[src/rtl/mem_req_matching_bridge_if.sv]
// Bundle of requester, memory and response signals for mem_req_matching_bridge.
// The master modport is the bridge's view; slave is the surrounding system's view.
interface mem_req_matching_bridge_if #(
  parameter int unsigned N_CH    = 2,
  parameter int unsigned AW      = 32,
  parameter int unsigned WDW     = 32,
  parameter int unsigned RDW     = 64,
  parameter int unsigned DEPTH   = 4,
  parameter int unsigned DEPTH_N = 2
);

  logic                  iFLUSH;
  logic [N_CH-1:0]       iREQ_VALID;
  logic [N_CH-1:0]       oREQ_LOCK;
  logic [N_CH-1:0]       iREQ_RW;
  logic [N_CH*AW-1:0]    iREQ_ADDR;
  logic [N_CH*WDW-1:0]   iREQ_DATA;
  logic                  oMEM_REQ;
  logic                  iMEM_LOCK;
  logic                  oMEM_RW;
  logic [AW-1:0]         oMEM_ADDR;
  logic [WDW-1:0]        oMEM_DATA;
  logic                  iMEM_VALID;
  logic                  oMEM_BUSY;
  logic [RDW-1:0]        iMEM_DATA;
  logic [N_CH-1:0]       oRSP_VALID;
  logic [N_CH-1:0]       iRSP_BUSY;
  logic [RDW-1:0]        oRSP_DATA;
  logic [DEPTH_N:0]      oOUTSTANDING;

  modport master (
    input  iFLUSH, iREQ_VALID, iREQ_RW, iREQ_ADDR, iREQ_DATA,
    input  iMEM_LOCK, iMEM_VALID, iMEM_DATA, iRSP_BUSY,
    output oREQ_LOCK, oMEM_REQ, oMEM_RW, oMEM_ADDR, oMEM_DATA,
    output oMEM_BUSY, oRSP_VALID, oRSP_DATA, oOUTSTANDING
  );

  modport slave (
    output iFLUSH, iREQ_VALID, iREQ_RW, iREQ_ADDR, iREQ_DATA,
    output iMEM_LOCK, iMEM_VALID, iMEM_DATA, iRSP_BUSY,
    input  oREQ_LOCK, oMEM_REQ, oMEM_RW, oMEM_ADDR, oMEM_DATA,
    input  oMEM_BUSY, oRSP_VALID, oRSP_DATA, oOUTSTANDING
  );

endinterface

[src/rtl/mem_req_matching_bridge.sv]
// Multi-channel memory request bridge: round-robin arbitration of N_CH requesters onto a
// single registered memory port, with an in-order owner FIFO that routes read returns
// back to the issuing channel. Flush drops every response still owed at flush time.
module mem_req_matching_bridge #(
  parameter int unsigned N_CH    = 2,
  parameter int unsigned AW      = 32,
  parameter int unsigned WDW     = 32,
  parameter int unsigned RDW     = 64,
  parameter int unsigned DEPTH   = 4,
  parameter int unsigned DEPTH_N = 2
) (
  input logic                    iCLOCK,
  input logic                    inRESET,
  mem_req_matching_bridge_if.master bus
);

  localparam int unsigned CH_W = (N_CH > 1) ? $clog2(N_CH) : 1;
  localparam logic [DEPTH_N:0] DepthCnt = (DEPTH_N + 1)'(DEPTH);
  localparam logic [CH_W-1:0] LastCh = CH_W'(N_CH - 1);

  // Output stage
  logic            mem_req_q;
  logic            mem_rw_q;
  logic [AW-1:0]   mem_addr_q;
  logic [WDW-1:0]  mem_data_q;

  // Arbitration and owner tracking
  logic [CH_W-1:0]    rr_q, rr_d;
  logic [CH_W-1:0]    owner_q [DEPTH];
  logic [DEPTH_N-1:0] wptr_q, rptr_q;
  logic [DEPTH_N:0]   count_q, count_d;
  logic [DEPTH_N:0]   drop_q, drop_d;

  logic [AW-1:0]   req_addr [N_CH];
  logic [WDW-1:0]  req_data [N_CH];

  logic            stage_free;
  logic            fifo_full;
  logic            found;
  logic            grant;
  logic [CH_W-1:0] gidx;
  logic            push;
  logic [CH_W-1:0] head;
  logic            dropping;
  logic            pop;
  logic            rsp_fire;

  for (genvar c = 0; c < N_CH; c++) begin : g_unpack
    assign req_addr[c] = bus.iREQ_ADDR[c*AW +: AW];
    assign req_data[c] = bus.iREQ_DATA[c*WDW +: WDW];
  end

  assign stage_free = !mem_req_q || !bus.iMEM_LOCK;
  assign fifo_full  = (count_q == DepthCnt);

  // Round-robin search starting at rr_q; reads are ineligible while the owner FIFO is full
  always_comb begin
    int idx;
    logic [CH_W-1:0] cidx;
    found = 1'b0;
    gidx  = '0;
    idx   = 0;
    cidx  = '0;
    for (int i = 0; i < int'(N_CH); i++) begin
      idx = int'(rr_q) + i;
      if (idx >= int'(N_CH)) idx = idx - int'(N_CH);
      cidx = CH_W'(idx);
      if (!found && bus.iREQ_VALID[cidx] && (!bus.iREQ_RW[cidx] || !fifo_full)) begin
        found = 1'b1;
        gidx  = cidx;
      end
    end
  end

  assign grant = found && stage_free;
  assign push  = grant && bus.iREQ_RW[gidx];
  assign rr_d  = (gidx == LastCh) ? '0 : gidx + 1'b1;

  // Response side: head owner decides routing; dropped returns ignore backpressure
  assign head     = owner_q[rptr_q];
  assign dropping = (drop_q != '0);
  assign pop      = bus.iMEM_VALID && (count_q != '0) && (dropping || !bus.iRSP_BUSY[head]);
  assign rsp_fire = pop && !dropping;

  // Occupancy and drop counters; a same-cycle grant is never part of the drop set
  always_comb begin
    count_d = count_q;
    if (push && !pop)      count_d = count_q + 1'b1;
    else if (!push && pop) count_d = count_q - 1'b1;
    drop_d = drop_q;
    if (bus.iFLUSH)           drop_d = count_q - {{DEPTH_N{1'b0}}, pop};
    else if (dropping && pop) drop_d = drop_q - 1'b1;
  end

  // Per-channel lock, response strobe and remaining outputs
  always_comb begin
    bus.oREQ_LOCK  = '1;
    bus.oRSP_VALID = '0;
    if (grant && inRESET) bus.oREQ_LOCK[gidx] = 1'b0;
    if (rsp_fire)         bus.oRSP_VALID[head] = 1'b1;
  end

  assign bus.oRSP_DATA    = bus.iMEM_DATA;
  assign bus.oMEM_BUSY    = bus.iRSP_BUSY[head] && !dropping;
  assign bus.oMEM_REQ     = mem_req_q;
  assign bus.oMEM_RW      = mem_rw_q;
  assign bus.oMEM_ADDR    = mem_addr_q;
  assign bus.oMEM_DATA    = mem_data_q;
  assign bus.oOUTSTANDING = count_q;

  // Output stage loads on grant, empties when accepted with nothing new to send
  always_ff @(posedge iCLOCK or negedge inRESET) begin
    if (!inRESET) begin
      mem_req_q  <= 1'b0;
      mem_rw_q   <= 1'b0;
      mem_addr_q <= '0;
      mem_data_q <= '0;
      rr_q       <= '0;
    end else if (grant) begin
      mem_req_q  <= 1'b1;
      mem_rw_q   <= bus.iREQ_RW[gidx];
      mem_addr_q <= req_addr[gidx];
      mem_data_q <= req_data[gidx];
      rr_q       <= rr_d;
    end else if (stage_free) begin
      mem_req_q  <= 1'b0;
    end
  end

  // Owner FIFO and counters; pointers wrap naturally at DEPTH
  always_ff @(posedge iCLOCK or negedge inRESET) begin
    if (!inRESET) begin
      for (int i = 0; i < int'(DEPTH); i++) owner_q[i] <= '0;
      wptr_q  <= '0;
      rptr_q  <= '0;
      count_q <= '0;
      drop_q  <= '0;
    end else begin
      if (push) begin
        owner_q[wptr_q] <= gidx;
        wptr_q          <= wptr_q + 1'b1;
      end
      if (pop) rptr_q <= rptr_q + 1'b1;
      count_q <= count_d;
      drop_q  <= drop_d;
    end
  end

  // A return with nothing outstanding is a memory-side protocol error
  a_no_orphan_return: assert property (@(posedge iCLOCK) disable iff (!inRESET)
    !(bus.iMEM_VALID && (count_q == '0)))
    else $error("mem_req_matching_bridge: read return with no outstanding read");

endmodule

[src/flat_wrapper.sv]
// flat-port wrapper written by rule: the top's interface ports become plain ports
module mem_req_matching_bridge_flat 
#(
  parameter int unsigned N_CH    = 2,
  parameter int unsigned AW      = 32,
  parameter int unsigned WDW     = 32,
  parameter int unsigned RDW     = 64,
  parameter int unsigned DEPTH   = 4,
  parameter int unsigned DEPTH_N = 2
)
  (iCLOCK, inRESET, bus_iFLUSH, bus_iREQ_VALID, bus_iREQ_RW, bus_iREQ_ADDR, bus_iREQ_DATA, bus_iMEM_LOCK, bus_iMEM_VALID, bus_iMEM_DATA, bus_iRSP_BUSY, bus_oREQ_LOCK, bus_oMEM_REQ, bus_oMEM_RW, bus_oMEM_ADDR, bus_oMEM_DATA, bus_oMEM_BUSY, bus_oRSP_VALID, bus_oRSP_DATA, bus_oOUTSTANDING);
  mem_req_matching_bridge_if #(.N_CH(N_CH), .AW(AW), .WDW(WDW), .RDW(RDW), .DEPTH(DEPTH), .DEPTH_N(DEPTH_N)) bus_i ();
  input logic iCLOCK;
  input logic inRESET;
  input wire logic [$bits(bus_i.iFLUSH)-1:0] bus_iFLUSH;
  input wire logic [$bits(bus_i.iREQ_VALID)-1:0] bus_iREQ_VALID;
  input wire logic [$bits(bus_i.iREQ_RW)-1:0] bus_iREQ_RW;
  input wire logic [$bits(bus_i.iREQ_ADDR)-1:0] bus_iREQ_ADDR;
  input wire logic [$bits(bus_i.iREQ_DATA)-1:0] bus_iREQ_DATA;
  input wire logic [$bits(bus_i.iMEM_LOCK)-1:0] bus_iMEM_LOCK;
  input wire logic [$bits(bus_i.iMEM_VALID)-1:0] bus_iMEM_VALID;
  input wire logic [$bits(bus_i.iMEM_DATA)-1:0] bus_iMEM_DATA;
  input wire logic [$bits(bus_i.iRSP_BUSY)-1:0] bus_iRSP_BUSY;
  output wire logic [$bits(bus_i.oREQ_LOCK)-1:0] bus_oREQ_LOCK;
  output wire logic [$bits(bus_i.oMEM_REQ)-1:0] bus_oMEM_REQ;
  output wire logic [$bits(bus_i.oMEM_RW)-1:0] bus_oMEM_RW;
  output wire logic [$bits(bus_i.oMEM_ADDR)-1:0] bus_oMEM_ADDR;
  output wire logic [$bits(bus_i.oMEM_DATA)-1:0] bus_oMEM_DATA;
  output wire logic [$bits(bus_i.oMEM_BUSY)-1:0] bus_oMEM_BUSY;
  output wire logic [$bits(bus_i.oRSP_VALID)-1:0] bus_oRSP_VALID;
  output wire logic [$bits(bus_i.oRSP_DATA)-1:0] bus_oRSP_DATA;
  output wire logic [$bits(bus_i.oOUTSTANDING)-1:0] bus_oOUTSTANDING;
  assign bus_i.iFLUSH = bus_iFLUSH;
  assign bus_i.iREQ_VALID = bus_iREQ_VALID;
  assign bus_i.iREQ_RW = bus_iREQ_RW;
  assign bus_i.iREQ_ADDR = bus_iREQ_ADDR;
  assign bus_i.iREQ_DATA = bus_iREQ_DATA;
  assign bus_i.iMEM_LOCK = bus_iMEM_LOCK;
  assign bus_i.iMEM_VALID = bus_iMEM_VALID;
  assign bus_i.iMEM_DATA = bus_iMEM_DATA;
  assign bus_i.iRSP_BUSY = bus_iRSP_BUSY;
  assign bus_oREQ_LOCK = bus_i.oREQ_LOCK;
  assign bus_oMEM_REQ = bus_i.oMEM_REQ;
  assign bus_oMEM_RW = bus_i.oMEM_RW;
  assign bus_oMEM_ADDR = bus_i.oMEM_ADDR;
  assign bus_oMEM_DATA = bus_i.oMEM_DATA;
  assign bus_oMEM_BUSY = bus_i.oMEM_BUSY;
  assign bus_oRSP_VALID = bus_i.oRSP_VALID;
  assign bus_oRSP_DATA = bus_i.oRSP_DATA;
  assign bus_oOUTSTANDING = bus_i.oOUTSTANDING;
  mem_req_matching_bridge #(.N_CH(N_CH), .AW(AW), .WDW(WDW), .RDW(RDW), .DEPTH(DEPTH), .DEPTH_N(DEPTH_N)) u_core (.iCLOCK(iCLOCK), .inRESET(inRESET), .bus(bus_i));
endmodule
[config.mk]
export PLATFORM = asap7
export DESIGN_NAME = mem_req_matching_bridge_flat
export DESIGN_NICKNAME = d
export VERILOG_FILES = /design/src/rtl/mem_req_matching_bridge_if.sv /design/src/rtl/mem_req_matching_bridge.sv /design/src/flat_wrapper.sv
export SDC_FILE = /design/constraint.sdc
export NUM_CORES = 1
export LEC_CHECK = 0
export ABC_AREA = 1
export BUFFER_PORTS_ARGS = -buffer_cell BUFx2_ASAP7_75t_R
export CORE_ASPECT_RATIO = 1.75
export CORE_MARGIN = 1.5
export CORE_UTILIZATION = 41
export CORNER = BC
export CTS_CLUSTER_DIAMETER = 5
export DETAILED_ROUTE_END_ITERATION = 8
export PLACE_DENSITY = 0.78
export SLEW_MARGIN = 20
export SYNTH_ARGS = -nofsm -noshare
export SYNTH_HDL_FRONTEND = slang
export SYNTH_SLANG_ARGS = --single-unit
[constraint.sdc]
# times in ps, capacitances in fF
create_clock -name iCLOCK -period 220 [get_ports iCLOCK]
set_input_delay 22 -clock iCLOCK [delete_from_list [all_inputs] [get_ports iCLOCK]]
set_output_delay 22 -clock iCLOCK [all_outputs]
set_load 0.5 [all_outputs]
---- After elaboration in Yosys (flattened, before gate mapping) ----
Cells that the tools add are included.
word-level totals
  bits in registers ....................... 81
  input bits .............................. 203
  output and inout port bits .............. 138
  logic and storage cells ................. 118
operators by class
  add/subtract/negate cells ............... 10
  order comparisons ....................... 12
  equal/unequal tests ..................... 1
  multiplexer cells ....................... 43
  bitwise gates (word level) .............. 4
  reduce and logical (&&, ||, !) cells .... 35
operator list
  kind                                                       number
  two-way mux 32 bit                                         6
  two-way mux 1 bit                                          26
  logical AND 1 bit                                          16
  two-way mux 3 bit                                          4
  zero test 1 bit                                            10
  < comparator 1 x 2 -> 1 bit (second input constant)        4
  greater-or-equal comparator 3 bit (second input constant)  2
  inverter 2 -> 3 bit                                        2
  nonzero test 2 bit                                         3
  nonzero test 3 bit                                         2
  subtractor 3 x 1 -> 3 bit (second input constant)          2
  adder 2 x 1 -> 2 bit (second input constant)               2
  bitwise mux 4 bit                                          1
  greater-or-equal comparator 2 bit (second input constant)  2
  logical OR 1 bit                                           4
  two-way mux 2 bit                                          2
  adder 3 x 1 -> 3 bit (second input constant)               1
  == test 3 bit (second input constant)                      1
  < comparator 3 x 1 -> 1 bit (second input constant)        1
  subtractor 3 x 1 -> 3 bit                                  1
  adder 1 x 1 -> 2 bit (second input constant)               1
  binary-select mux 1 bit (select 2 bit)                     1
  demux 1 bit (select 1 bit)                                 2
  demux 1 bit (select 2 bit)                                 1
  other kinds (6)                                            8

---- Longest topological paths before layout ----
Gate-level depths: netlist of run 1.
  depth after elaboration ................. 19
  gate-level depth with buffers ........... 13
  mapped depth without buffers ............ 13

---- Least setup slack after synthesis of run 1 ----
OpenSTA, ideal clock, no wires.
  path type ............................... reg-to-reg
  from .................................... register u_core.rptr_q[1]
  to ...................................... register u_core.count_q[0], in the netlist u_core.bus.oOUTSTANDING[0]
  setup time .............................. 14.7 ps
  data arrival time ....................... 222.5 ps
  required time ........................... 205.3 ps
  slack ................................... -17.2 ps
  cell stages (with the launch flop) ...... 12
  buffers on the path ..................... 0
  clock period less this slack ............ 237.2 ps
  path through ............................ DFFASRHQNx1 -> INVx1 -> NOR2x1 -> NOR2x1 -> NOR2x1 -> INVx1 -> NAND2x1 -> AOI21x1 -> NAND2x1 -> AO21x1 -> NAND2x1 -> XOR2x2
between the ends
  word-level cells in the longest chain between the ends .. 12
  elaborated cells on any way between the ends .. 14
  those cells by class .................... mux (6); bitwise (1); reduce/logical (7)
ends and longest elaborated chain
  what                                                            RTL line                        text
  from (decl)                                                     mem_req_matching_bridge.sv:30   logic [DEPTH_N-1:0] wptr_q, rptr_q;
  from (signal assigned)                                          mem_req_matching_bridge.sv:143  if (pop) rptr_q <= rptr_q + 1'b1;
  inverter 2 -> 3 bit (implied by the code) *                     mem_req_matching_bridge.sv:80   assign head = owner_q[rptr_q];
  binary-select mux 1 bit (select 2 bit) *                        mem_req_matching_bridge.sv:80
  two-way mux 1 bit (implied by the code) * (2 in a row)          mem_req_matching_bridge.sv:80
  two-way mux 1 bit (implied by the code) * (2 in a row)          mem_req_matching_bridge.sv:82   assign pop = bus.iMEM_VALID && (count_q != '0) && (dropping || !bus.iRSP_BUSY[head]);
  zero test 1 bit *                                               mem_req_matching_bridge.sv:82
  logical OR 1 bit *                                              mem_req_matching_bridge.sv:82
  logical AND 1 bit *                                             mem_req_matching_bridge.sv:82
  zero test 1 bit                                                 mem_req_matching_bridge.sv:88   if (push && !pop) count_d = count_q + 1'b1;
  logical AND 1 bit                                               mem_req_matching_bridge.sv:88
  two-way mux 3 bit / nonzero test 2 bit (equally long branches)  --
  to (signal assigned)                                            mem_req_matching_bridge.sv:144  count_q <= count_d;
  to (decl)                                                       mem_req_matching_bridge.sv:31   logic [DEPTH_N:0] count_q, count_d;
Mark *: on every way between the ends. The rest lies on a longest branch, timed or not. The select of a mux whose other input is x is not followed.
A chain may end at the register's enable or synchronous reset.

---- Worst setup path after layout of run 1 ----
  from .................................... register u_core.rr_q
  to ...................................... output port bus_oREQ_LOCK[1]
between the ends
  word-level cells in the longest chain between the ends .. 18
  elaborated cells on any way between the ends .. 36
  those cells by class .................... add/sub (3); order compare (4); mux (17); bitwise (1); reduce/logical (11)
ends and longest elaborated chain
  what                                                                                                           RTL line                        text
  from (decl)                                                                                                    mem_req_matching_bridge.sv:28   logic [CH_W-1:0] rr_q, rr_d;
  from (signal assigned)                                                                                         mem_req_matching_bridge.sv:124  rr_q <= rr_d;
  greater-or-equal comparator 1 x 2 -> 1 bit / subtractor 1 bit (equally long branches)                          mem_req_matching_bridge.sv:66   if (idx >= int'(N_CH)) idx = idx - int'(N_CH);
  two-way mux 1 bit                                                                                              mem_req_matching_bridge.sv:66
  two-way mux 1 bit (implied by the code) (2 in a row)                                                           mem_req_matching_bridge.sv:68   if (!found && bus.iREQ_VALID[cidx] && (!bus.iREQ_RW[cidx] || !fifo_full)) begin
  zero test 1 bit                                                                                                mem_req_matching_bridge.sv:68
  logical OR 1 bit                                                                                               mem_req_matching_bridge.sv:68
  logical AND 1 bit                                                                                              mem_req_matching_bridge.sv:68
  two-way mux 1 bit                                                                                              mem_req_matching_bridge.sv:68
  zero test 1 bit                                                                                                mem_req_matching_bridge.sv:68
  logical AND 1 bit (2 in a row)                                                                                 mem_req_matching_bridge.sv:68
  two-way mux 1 bit                                                                                              mem_req_matching_bridge.sv:68
  < comparator 1 x 2 -> 1 bit (implied by the code) / greater-or-equal comparator 1 bit (equally long branches)  mem_req_matching_bridge.sv:99   if (grant && inRESET) bus.oREQ_LOCK[gidx] = 1'b0;
  logical AND 1 bit (implied by the code)                                                                        mem_req_matching_bridge.sv:99
  two-way mux 1 bit (implied by the code)                                                                        mem_req_matching_bridge.sv:99
  demux 1 bit (select 1 bit)                                                                                     mem_req_matching_bridge.sv:99
  inverter 2 bit (no line)                                                                                       --
  two-way mux 2 bit *                                                                                            mem_req_matching_bridge.sv:99
  to (decl)                                                                                                      flat_wrapper.sv:24              output wire logic [$bits(bus_i.oREQ_LOCK)-1:0] bus_oREQ_LOCK;
Marks and branches as above.

==> flow_metrics.py, run 1 <==
metrics = {
    "power": {
        "p_switching_w": 0.00177,
        "pwr-share-seq_pct": 23.3,
        "comb_power_share_pct": 69.3,
        "power_density_mw_per_mm2": 46300,
        "p_sw_share_pct": 36.4,
        "intPower_w": 0.00309,
        "max-vdd-ir-drop_uv": 13600,
        "clockPowerShare_pct": 7.4,
        "p_leak_nw": 53.6,
    },
    "detailed_routing": {
        "first_pass_iters": 3,
        "ant_nets": 0,
        "wl_per_cell_microns": 2.00,
        "num_vias": 6452,
        "drt-total-wl_mm": 2.11,
        "drtIter0Drc": 113,
        "drc": 0,
        "post_drt_via_cell_ratio": 6.12,
    },
    "grt": {
        "gr-usage-m2_pct": 15.5,
        "top_usage_layer": "M3",
        "first_global_vias": 6127,
        "grt_max_degree": 47,
        "m4_usage_pct": 3.54,
        "gr-usage-m3_pct": 20.0,
        "grt_overflow": 0,
        "grt_pass1_wl_mm": 3.13,
        "gr-usage-all-layers_pct": 9.30,
    },
    "cells_and_area": {
        "drive_gt1_share_pct": 61.1,
        "fin_nets": 1125,
        "areaGrowthSynthToFinish_pct": 45.5,
        "nFillCells": 892,
        "n_antenna_cell": 0,
    },
    "yosys": {
        "yosysSeqAreaShare_pct": 42.6,
        "syn_avg_cell_area_sq_um": 0.127,
        "synth_cell_types": 23,
        "ys_async_sr_fraction_pct": 100,
        "syn_area_sq_um": 72.1,
        "ys.flop_type": "DFFASRHQNx1",
        "synth_seq_cells": 81,
        "yosys_warnings": 1,
        "netlist.area_leader.share_pct": 42.6,
        "yosys.area.top_type": "DFFASRHQNx1",
        "synth_top_cells_by_area": "DFFASRHQNx1 (43%), OA21x2 (19%), BUFx2 (8.3%), INVx1 (5.9%), AO21x1 (4.6%)",
        "synth_cells": 568,
    },
    "timing": {
        "min_period_ps": 263,
        "fin_skew_ps": 4.04,
        "tightest_slew_ps": 122,
        "holdWs_ps": 4.75,
        "relSlewSlack_pct": 61.9,
        "rsz0062_at_grt": "true",
        "slew_viol_final": 0,
        "tns_ps": -2609,
        "hold_violations": 0,
        "period_share_pct": 120,
        "setup_viol": 84,
        "fin_ws_ps": -43.5,
        "fmax_ghz": 3.80,
    },
    "clocking": {
        "numCtsBuffers": 9,
        "clock_latency_ps": 49,
        "htree_levels": 3,
        "cts_root_buffer": "BUFx4",
        "path_clk_slew_ps": 20,
        "clock_path_buffers": 2,
        "cts_tree": "built",
        "cts_sinks": 81,
    },
    "floorplan": {
        "die_h_microns": 20.5,
        "coreArea_sq_um": 173,
        "die_area_sq_um": 268,
        "initial_utilization_pct": 41.8,
        "row_count": 64,
        "top_level_ports": 341,
        "die_w_microns": 13.0,
    },
    "critical_path": {
        "cp.arrival_ps": 241,
        "worstSetupPathType": "flip-flop to output pin",
        "start_kind": "flip-flop",
        "cp_max_fo": 8,
        "end_kind": "output pin",
        "cp_data_required_time_ps": 198,
    },
    "run_status": {
        "outcome": "finished, violations left",
        "violations": "setup timing",
    },
    "placement": {
        "portBuffers": 212,
        "dp.final_hpwl_mm": 1.51,
        "gp_congestion": 0.548,
    },
    "job": {
        "maxCapViolCount": 0,
    },
    "min_path": {
        "hold_class": "input port to flip-flop",
    },
}
[cell type report]
| class | count | area, sq um | area share, % |
|---|---|---|---|
| Clock inverter | 4 | 0.321 | 0.306 |
| Tap cell | 128 | 3.73 | 3.56 |
| Timing Repair Buffer | 357 | 29.9 | 28.5 |
| Sequential cell | 81 | 30.7 | 29.3 |
| Tie cell | 81 | 3.54 | 3.38 |
| Multi-Input combinational cell | 293 | 31.0 | 29.5 |
| Inverter | 99 | 4.40 | 4.20 |
| Clock buffer | 11 | 1.33 | 1.26 |
[power by group through the flow]
stage               Sequential (W)  Combinational [W]  Clock, W
global route               0.00114            0.00350  0.000379
finish                     0.00113            0.00337  0.000361
floorplan                  0.00113            0.00222         0
CTS                        0.00113            0.00323  0.000365
detailed placement         0.00115            0.00281         0
global placement           0.00114            0.00279         0
[synthesized netlist by cell type, types with 2 or more instances]
cell and number:
INVx1 98, AND3x1 2, BUFx3 7, BUFx2 82, NAND3x1 5, OAI21x1 20, NOR2x1 20, XOR2x2 6
DFFASRHQNx1 81, AND2x2 4, OR3x1 2, AO21x1 38, NAND2x1 24, AOI21x1 7, BUFx6f 5, OA21x2 131
AO21x2 30
[critical path: stages, from the launching register on]
cell and delay [ps]:
DFFASRHQNx1 47, BUFx6f 19, NOR2x1 15, NOR2x2 9, AOI21x1 11, BUFx3 18, NAND2x2 9, OAI21x1 10
BUFx3 17, BUFx6f 14, NAND3x2 7, BUFx3 14
[cells in the final DEF (no fill, tap or decap), types with 2 or more instances in the layout]
| cell | instances |
|---|---|
| NOR2x2 | 5 |
| XOR2x2 | 6 |
| AO21x2 | 31 |
| AND2x2 | 2 |
| NAND3x2 | 4 |
| BUFx12f | 6 |
| AND2x4 | 2 |
| AO21x1 | 37 |
| NOR2x1 | 15 |
| NAND2x2 | 7 |
| BUFx4 | 9 |
| DFFASRHQNx1 | 81 |
| INVx1 | 94 |
| OA21x2 | 131 |
| INVx2 | 5 |
| BUFx4f | 2 |
| INVx4 | 2 |
| BUFx6f | 27 |
| AND3x1 | 2 |
| OR3x1 | 2 |
| OAI21x1 | 20 |
| BUFx3 | 47 |
| AOI21x1 | 7 |
| TIEHIx1 | 81 |
| INVx3 | 2 |
| BUFx2 | 275 |
| NAND2x1 | 18 |
[routing by layer]
| metal | share of wire [%] | wire (microns) | vias to the layer above |
|---|---|---|---|
| M3 | 52 | 1100 | 471 |
| M7 | 0 | 0 | - |
| M6 | 0.14 | 3 | 0 |
| M1 | - | - | 2374 |
| M4 | 10 | 211 | 238 |
| M5 | 9.9 | 210 | 22 |
| M2 | 28 | 587 | 3347 |
[timing repair]
| action | CTS | global route |
|---|---|---|
| setup buffers | 23 | 8 |
| hold buffers | 66 | 1 |
| gates resized for setup | 54 | 19 |
| pin swaps | 25 | 12 |
| endpoints found under the hold margin | 67 | 1 |
| endpoints found under the setup margin | 83 | 84 |
| gates cloned | 5 | 4 |
[cells by family after synthesis]
group           Yosys count  synth area share (%)
compound gates          226                  31.8
xor+xnor                  6                  1.33
buf+inv                 193                  16.2
flops                    81                  42.6
other cells               1                0.0606
simple gates             61                  8.11
[stage by stage]
stage / setup WS (ps) / total power (W) / instances / instance area [sq um] / utilization, %
after global routing: -54.0 / 0.00502 / 1054 / 105 / 60.8
after floorplan: -9.44 / 0.00335 / 648 / 76.1 / -
final: -43.5 / 0.00486 / 1054 / 105 / 60.8
after detailed placement: -18.0 / 0.00396 / 933 / 91.6 / 53.0
after CTS: -44.3 / 0.00473 / 1042 / 103 / 59.7
after global placement: -14.7 / 0.00394 / 933 / 91.6 / 53.0
[registers in the layout, summed over array words and instances (netlist names)]
register                 cells
u_core.bus.oMEM_ADDR        32
u_core.bus.oMEM_DATA        32
u_core.bus.oMEM_REQ          1
u_core.bus.oMEM_RW           1
u_core.bus.oOUTSTANDING      3
u_core.drop_q                3
u_core.owner_q               4
u_core.rptr_q                2
u_core.rr_q                  1
u_core.wptr_q                2
[path summary, 6_finish.rpt]
check                                      start                          to  slack, ps  cells past startpoint
max in group asynchronous                inRESET            u_core.rptr_q[1]        167                      3
worst min-delay path               bus_iMEM_LOCK         u_core.bus.oMEM_REQ          5                      4
worst min register to register  u_core.drop_q[2]            u_core.drop_q[2]         46                      3
min in group asynchronous                inRESET            u_core.wptr_q[0]          8                      3
worst max-delay path                 u_core.rr_q            bus_oREQ_LOCK[1]        -43                     11
worst max register to register       u_core.rr_q  u_core.bus.oOUTSTANDING[0]        -42                     15
Note: power is estimated with default switching activity, not from simulation.
==> run 2, diff against run 1 <==
REMOVE_ABC_BUFFERS = 1   (was not set)
==> run 2 against run 1 <==
  * Routed wire length grew 26%
  * Die area is the same
  * Total power increased by 5.0%
  * Fmax up 4.0%
  * The run still ends with setup timing unresolved
  * Flip-flop and latch count stayed put
  * Worst hold slack worse by 1.7 ps
  * Critical endpoint is now bus_oRSP_VALID[1]
  * Combinational power is 6% higher
  * Clock-buffer cell count is 3 higher
==> flow_metrics.py, run 2 (synthesis results as in run 1) <==
metrics = {
    "run_status": {
        "outcome": "finished, violations left",
        "violations": "setup timing",
    },
    "grt": {
        "grt_overflow": 0,
        "first_global_vias": 6170,
        "grt_pass1_wl_mm": 3.72,
        "gr-usage-all-layers_pct": 11.7,
        "grt_max_degree": 48,
    },
    "cells_and_area": {
        "n_antenna_cell": 0,
        "fin_area_sq_um": 107,
        "stdcell_count": 1060,
        "nFillCells": 903,
        "areaGrowthSynthToFinish_pct": 48.6,
        "layout_commonest_cell": "BUFx2",
        "fin_nets": 1131,
        "multi_input_area_sq_um": 31.0,
        "layout_common_cells": "BUFx2 (273), OA21x2 (131), INVx1 (95)",
        "seqCellArea_sq_um": 30.7,
        "drive_gt1_share_pct": 61.2,
    },
    "placement": {
        "portBuffers": 212,
        "gp_congestion": 0.583,
        "place_area_sq_um": 91.1,
        "dpl.cell_count": 932,
        "dp.final_hpwl_mm": 2.10,
        "place_ws_ps": -19.5,
    },
    "timing": {
        "fin_ws_ps": -33.3,
        "period_share_pct": 115,
        "min_period_ps": 253,
        "slew_viol_final": 0,
        "setup_viol": 84,
        "fin_skew_ps": 3.65,
        "relSlewSlack_pct": 64.3,
        "tightest_slew_ps": 114,
        "hold_violations": 0,
        "rsz0062_at_grt": "true",
        "fmax_ghz": 3.95,
    },
    "clocking": {
        "clock_latency_ps": 48,
        "cts_tree": "built",
        "cts_root_buffer": "BUFx4",
        "path_clk_slew_ps": 18,
        "numCtsBuffers": 9,
        "clock_path_buffers": 2,
        "htree_levels": 3,
        "cts_sinks": 81,
    },
    "min_path": {
        "hold_class": "input port to async pin",
    },
    "detailed_routing": {
        "num_vias": 6362,
        "first_pass_iters": 4,
        "wl_m3_mm": 1.02,
        "route.layer.m2.wl_microns": 561,
        "m4WireLength_microns": 597,
        "ant_nets": 0,
        "drc": 0,
        "drtIter0Drc": 125,
        "wl_per_cell_microns": 2.51,
        "drt-total-wl_mm": 2.66,
        "post_drt_via_cell_ratio": 6.00,
    },
    "critical_path": {
        "start_kind": "flip-flop",
        "worstSetupPathType": "flip-flop to output pin",
        "end_kind": "output pin",
        "cp_cell_sequence": "BUFx3, OAI21x1, NOR2x1, NOR2x1, INVx1, NAND2x1, AOI21x1, NAND2x2, INVx2, AND3x1, BUFx3",
        "slowest_delay_ps": 51,
        "cp_max_fo": 3,
        "critPathSlowestCell": "DFFASRHQNx1",
        "cp.arrival_ps": 231,
        "cp_data_required_time_ps": 198,
    },
    "floorplan": {
        "die_area_sq_um": 268,
        "die_w_microns": 13.0,
        "initial_utilization_pct": 41.8,
        "coreArea_sq_um": 173,
        "die_h_microns": 20.5,
        "top_level_ports": 341,
        "row_count": 64,
    },
    "power": {
        "max-vdd-ir-drop_uv": 15700,
        "p_leak_nw": 55.9,
        "power_density_mw_per_mm2": 47600,
    },
    "job": {
        "maxCapViolCount": 0,
    },
}
-- run 2: cell count changes in the layout (fill, tap and decap cells not counted), moves of 3 or more --
cell	delta
BUFx3	-6
BUFx12f	+6
NAND2x2	-3
NAND2x1	+3
BUFx6f	+6
BUFx4f	+3
-- run 2: final cells by class --
type	instances	share of cell area (%)
well taps	128	3.48
inverters	99	4.11
flip-flops and latches	81	28.6
repair buffers	363	29.8
clock inverters	1	0.0680
clock buffers	14	1.69
tie cells	81	3.31
multi-input cells	293	28.9
-- run 2: stage by stage --
| stage | hold WS, ps | util, % | power, W | setup TNS, ps |
|---|---|---|---|---|
| after floorplan | 5.10 | - | 0.00320 | -16713 |
| after global placement | 42.2 | 52.7 | 0.00389 | -1031 |
| after detailed placement | 42.1 | 52.7 | 0.00391 | -1193 |
| after CTS | 0.196 | 60.7 | 0.00493 | -1614 |
| after global routing | 0.129 | 62.1 | 0.00526 | -2588 |
| final | 3.01 | 62.1 | 0.00510 | -1867 |
-- run 2: final timing paths --
check / from / end / slack [ps] / depth (start not counted)
min in group iCLOCK: bus_iREQ_DATA[15] / u_core.bus.oMEM_DATA[15] / 3 / 3
worst max register to register: u_core.rptr_q[1] / u_core.bus.oOUTSTANDING[1] / -31 / 14
max in group asynchronous: inRESET / u_core.bus.oMEM_ADDR[28] / 176 / 2
worst max-delay path: u_core.rptr_q[1] / bus_oRSP_VALID[1] / -33 / 11
worst min register to register: u_core.bus.oOUTSTANDING[2] / u_core.drop_q[2] / 42 / 1
worst min-delay path: inRESET / u_core.bus.oMEM_DATA[23] / 3 / 2
-- run 2: worst max-delay path, delay by kind of cell (launching register included) --
kind,cells,cell delay [ps]
AOI/OAI and AO/OA,2,22
buffers and inverters,4,48
and+or+nand+nor,5,60
DFF,1,51
-- run 2: per-layer routing --
metal	track usage, %	part of all wire (%)	up-vias
M1	-	-	2385
M2	15.3	21	3253
M3	19.2	38	473
M4	12.7	22	247
M5	12.3	18	4
M6	0	0.075	0
M7	0	0	-
-- run 2: timing repair --
action | in CTS | in global routing
setup buffers | 23 | 19
cloned | 15 | 2
hold buffers | 64 | 1
setup endpoints to repair | 83 | 86
endpoints found under the hold margin | 66 | 1
resized for setup | 92 | 33
pin swaps | 47 | 53
-- run 2: report_power, final --
part | switching (W) | internal, W
registers | 0.000121 | 0.00101
clock network | 0.000185 | 0.000207
logic | 0.00149 | 0.00209
total | 0.00179 | 0.00331
==> run 3, diff against run 2 <==
RECOVER_POWER = 50   (was not set)
==> run 3 against run 2 <==
  * The run still ends with setup timing unresolved
  * Via count did not move
  * Sequential power barely moved
  * First-iteration DRC count did not move
  * Clock power barely moved
  * Total power barely moved
  * Critical path depth did not move
  * Fmax did not move
  * Final cell count did not move
  * Register-to-register slack barely moved
  * Critical path type unchanged
  * Critical endpoint unchanged
  * Largest cell class unchanged
==> flow_metrics.py, run 3 (synthesis results as in run 1) <==
metrics = {
    "detailed_routing": {
        "m4WireLength_microns": 597,
        "wl_per_cell_microns": 2.51,
        "ant_nets": 0,
        "top_layer_used": "M6",
        "drc": 0,
        "drt-total-wl_mm": 2.66,
        "num_vias": 6362,
        "post_drt_via_cell_ratio": 6.00,
        "route.layer.m2.wl_microns": 561,
        "drtIter0Drc": 125,
        "first_pass_iters": 4,
        "wl_m3_mm": 1.02,
    },
    "critical_path": {
        "rrSetupSlack_ps": -31,
        "end_kind": "output pin",
        "worstSetupPathType": "flip-flop to output pin",
        "cp_data_required_time_ps": 198,
        "cp.arrival_ps": 231,
        "r2r_start": "u_core.rptr_q[1]",
        "start_kind": "flip-flop",
        "ff2ff_path_depth": 14,
        "cp_max_fo": 3,
        "reg2reg_to": "u_core.bus.oOUTSTANDING[1]",
    },
    "power": {
        "p_leak_nw": 55.9,
        "power_density_mw_per_mm2": 47600,
        "max-vdd-ir-drop_uv": 15700,
    },
    "clocking": {
        "path_clk_slew_ps": 18,
        "clock_path_buffers": 2,
        "cts_sinks": 81,
        "htree_levels": 3,
        "cts_tree": "built",
        "numCtsBuffers": 9,
        "cts_root_buffer": "BUFx4",
        "clock_latency_ps": 48,
    },
    "grt": {
        "grt_pass1_wl_mm": 3.72,
        "grt_overflow": 0,
        "first_global_vias": 6170,
        "gr-usage-all-layers_pct": 11.7,
        "grt_max_degree": 48,
    },
    "cells_and_area": {
        "stdcell_count": 1060,
        "nFillCells": 904,
        "drive_gt1_share_pct": 61.2,
        "areaGrowthSynthToFinish_pct": 48.6,
        "layout_commonest_cell": "BUFx2",
        "fin_nets": 1131,
        "n_antenna_cell": 0,
        "layout_common_cells": "BUFx2 (275), OA21x2 (131), INVx1 (95)",
    },
    "timing": {
        "fin_skew_ps": 3.65,
        "fmax_ghz": 3.95,
        "slew_viol_final": 0,
        "relSlewSlack_pct": 50.3,
        "hold_violations": 0,
        "period_share_pct": 115,
        "holdWs_ps": 3.14,
        "setup_viol": 84,
        "rsz0062_at_grt": "true",
        "tightest_slew_ps": 159,
        "tns_ps": -1867,
        "fin_ws_ps": -33.3,
        "min_period_ps": 253,
    },
    "min_path": {
        "hold_class": "input port to flip-flop",
        "hold_depth": 3,
        "whs_endpoint": "u_core.bus.oMEM_DATA[15]",
        "hold_path_startpoint": "bus_iREQ_DATA[15]",
    },
    "floorplan": {
        "die_w_microns": 13.0,
        "coreArea_sq_um": 173,
        "die_area_sq_um": 268,
        "top_level_ports": 341,
        "die_h_microns": 20.5,
        "initial_utilization_pct": 41.8,
        "row_count": 64,
    },
    "run_status": {
        "outcome": "finished, violations left",
        "violations": "setup timing",
    },
    "placement": {
        "dp.final_hpwl_mm": 2.10,
        "dpl.cell_count": 932,
        "gp_congestion": 0.583,
        "portBuffers": 212,
    },
    "job": {
        "maxCapViolCount": 0,
    },
}
## run 3: repair_timing
action | CTS | global route
endpoints found under the setup margin | 83 | 86
cloned | 15 | 2
gates resized for setup | 92 | 33
endpoints found under the hold margin | 66 | 1
pin swaps | 47 | 53
setup buffers | 23 | 19
hold buffers | 64 | 1
## run 3: cell type report
| class | instances | area (sq um) | area share, % |
|---|---|---|---|
| clock inverters | 1 | 0.0729 | 0.0680 |
| multi-input cells | 293 | 31.0 | 28.9 |
| well taps | 128 | 3.73 | 3.48 |
| inverters | 99 | 4.40 | 4.11 |
| clock buffers | 14 | 1.81 | 1.69 |
| repair buffers | 363 | 31.9 | 29.8 |
| flip-flops and latches | 81 | 30.7 | 28.7 |
| tie cells | 81 | 3.54 | 3.31 |
## run 3: where the power goes
group	switching [W]	leakage [nW]	internal, W
combinational	0.00149	44.8	0.00209
sequential	0.000121	9.49	0.00101
clock	0.000185	1.54	0.000207
## run 3: per-stage QoR
step | power (W) | utilization [%] | area, sq um | setup slack [ps]
after CTS | 0.00493 | 60.7 | 105 | -37.0
after global routing | 0.00526 | 62.1 | 107 | -46.3
after global placement | 0.00389 | 52.7 | 91.1 | -18.2
after detailed placement | 0.00391 | 52.7 | 91.1 | -19.5
final | 0.00510 | 62.1 | 107 | -33.3
after floorplan | 0.00320 | - | 68.3 | -228
## run 3: worst max-delay path, cell delays in order (launching register included)
cell	delay [ps]
DFFASRHQNx1	51
BUFx3	19
OAI21x1	9
NOR2x1	9
NOR2x1	13
INVx1	11
NAND2x1	12
AOI21x1	13
NAND2x2	14
INVx2	6
AND3x1	11
BUFx3	12
## run 3: how the worst max path moves through the flow
stage                     slack, ps                  endpoint        startpoint
after floorplan                -228   u_core.bus.oMEM_ADDR[0]       u_core.rr_q
after global placement          -18  u_core.bus.oMEM_DATA[24]       u_core.rr_q
after detailed placement        -20  u_core.bus.oMEM_ADDR[15]       u_core.rr_q
after CTS                       -37         bus_oRSP_VALID[1]  u_core.rptr_q[1]
after global routing            -46         bus_oRSP_VALID[1]  u_core.rptr_q[1]
final                           -33         bus_oRSP_VALID[1]  u_core.rptr_q[1]
## run 3: per-layer routing
layer  track usage [%]  up-vias
M7                   0        -
M6                   0        0
M5                12.3        4
M4                12.7      247
M3                19.2      473
M2                15.3     3253
M1                   -     2385
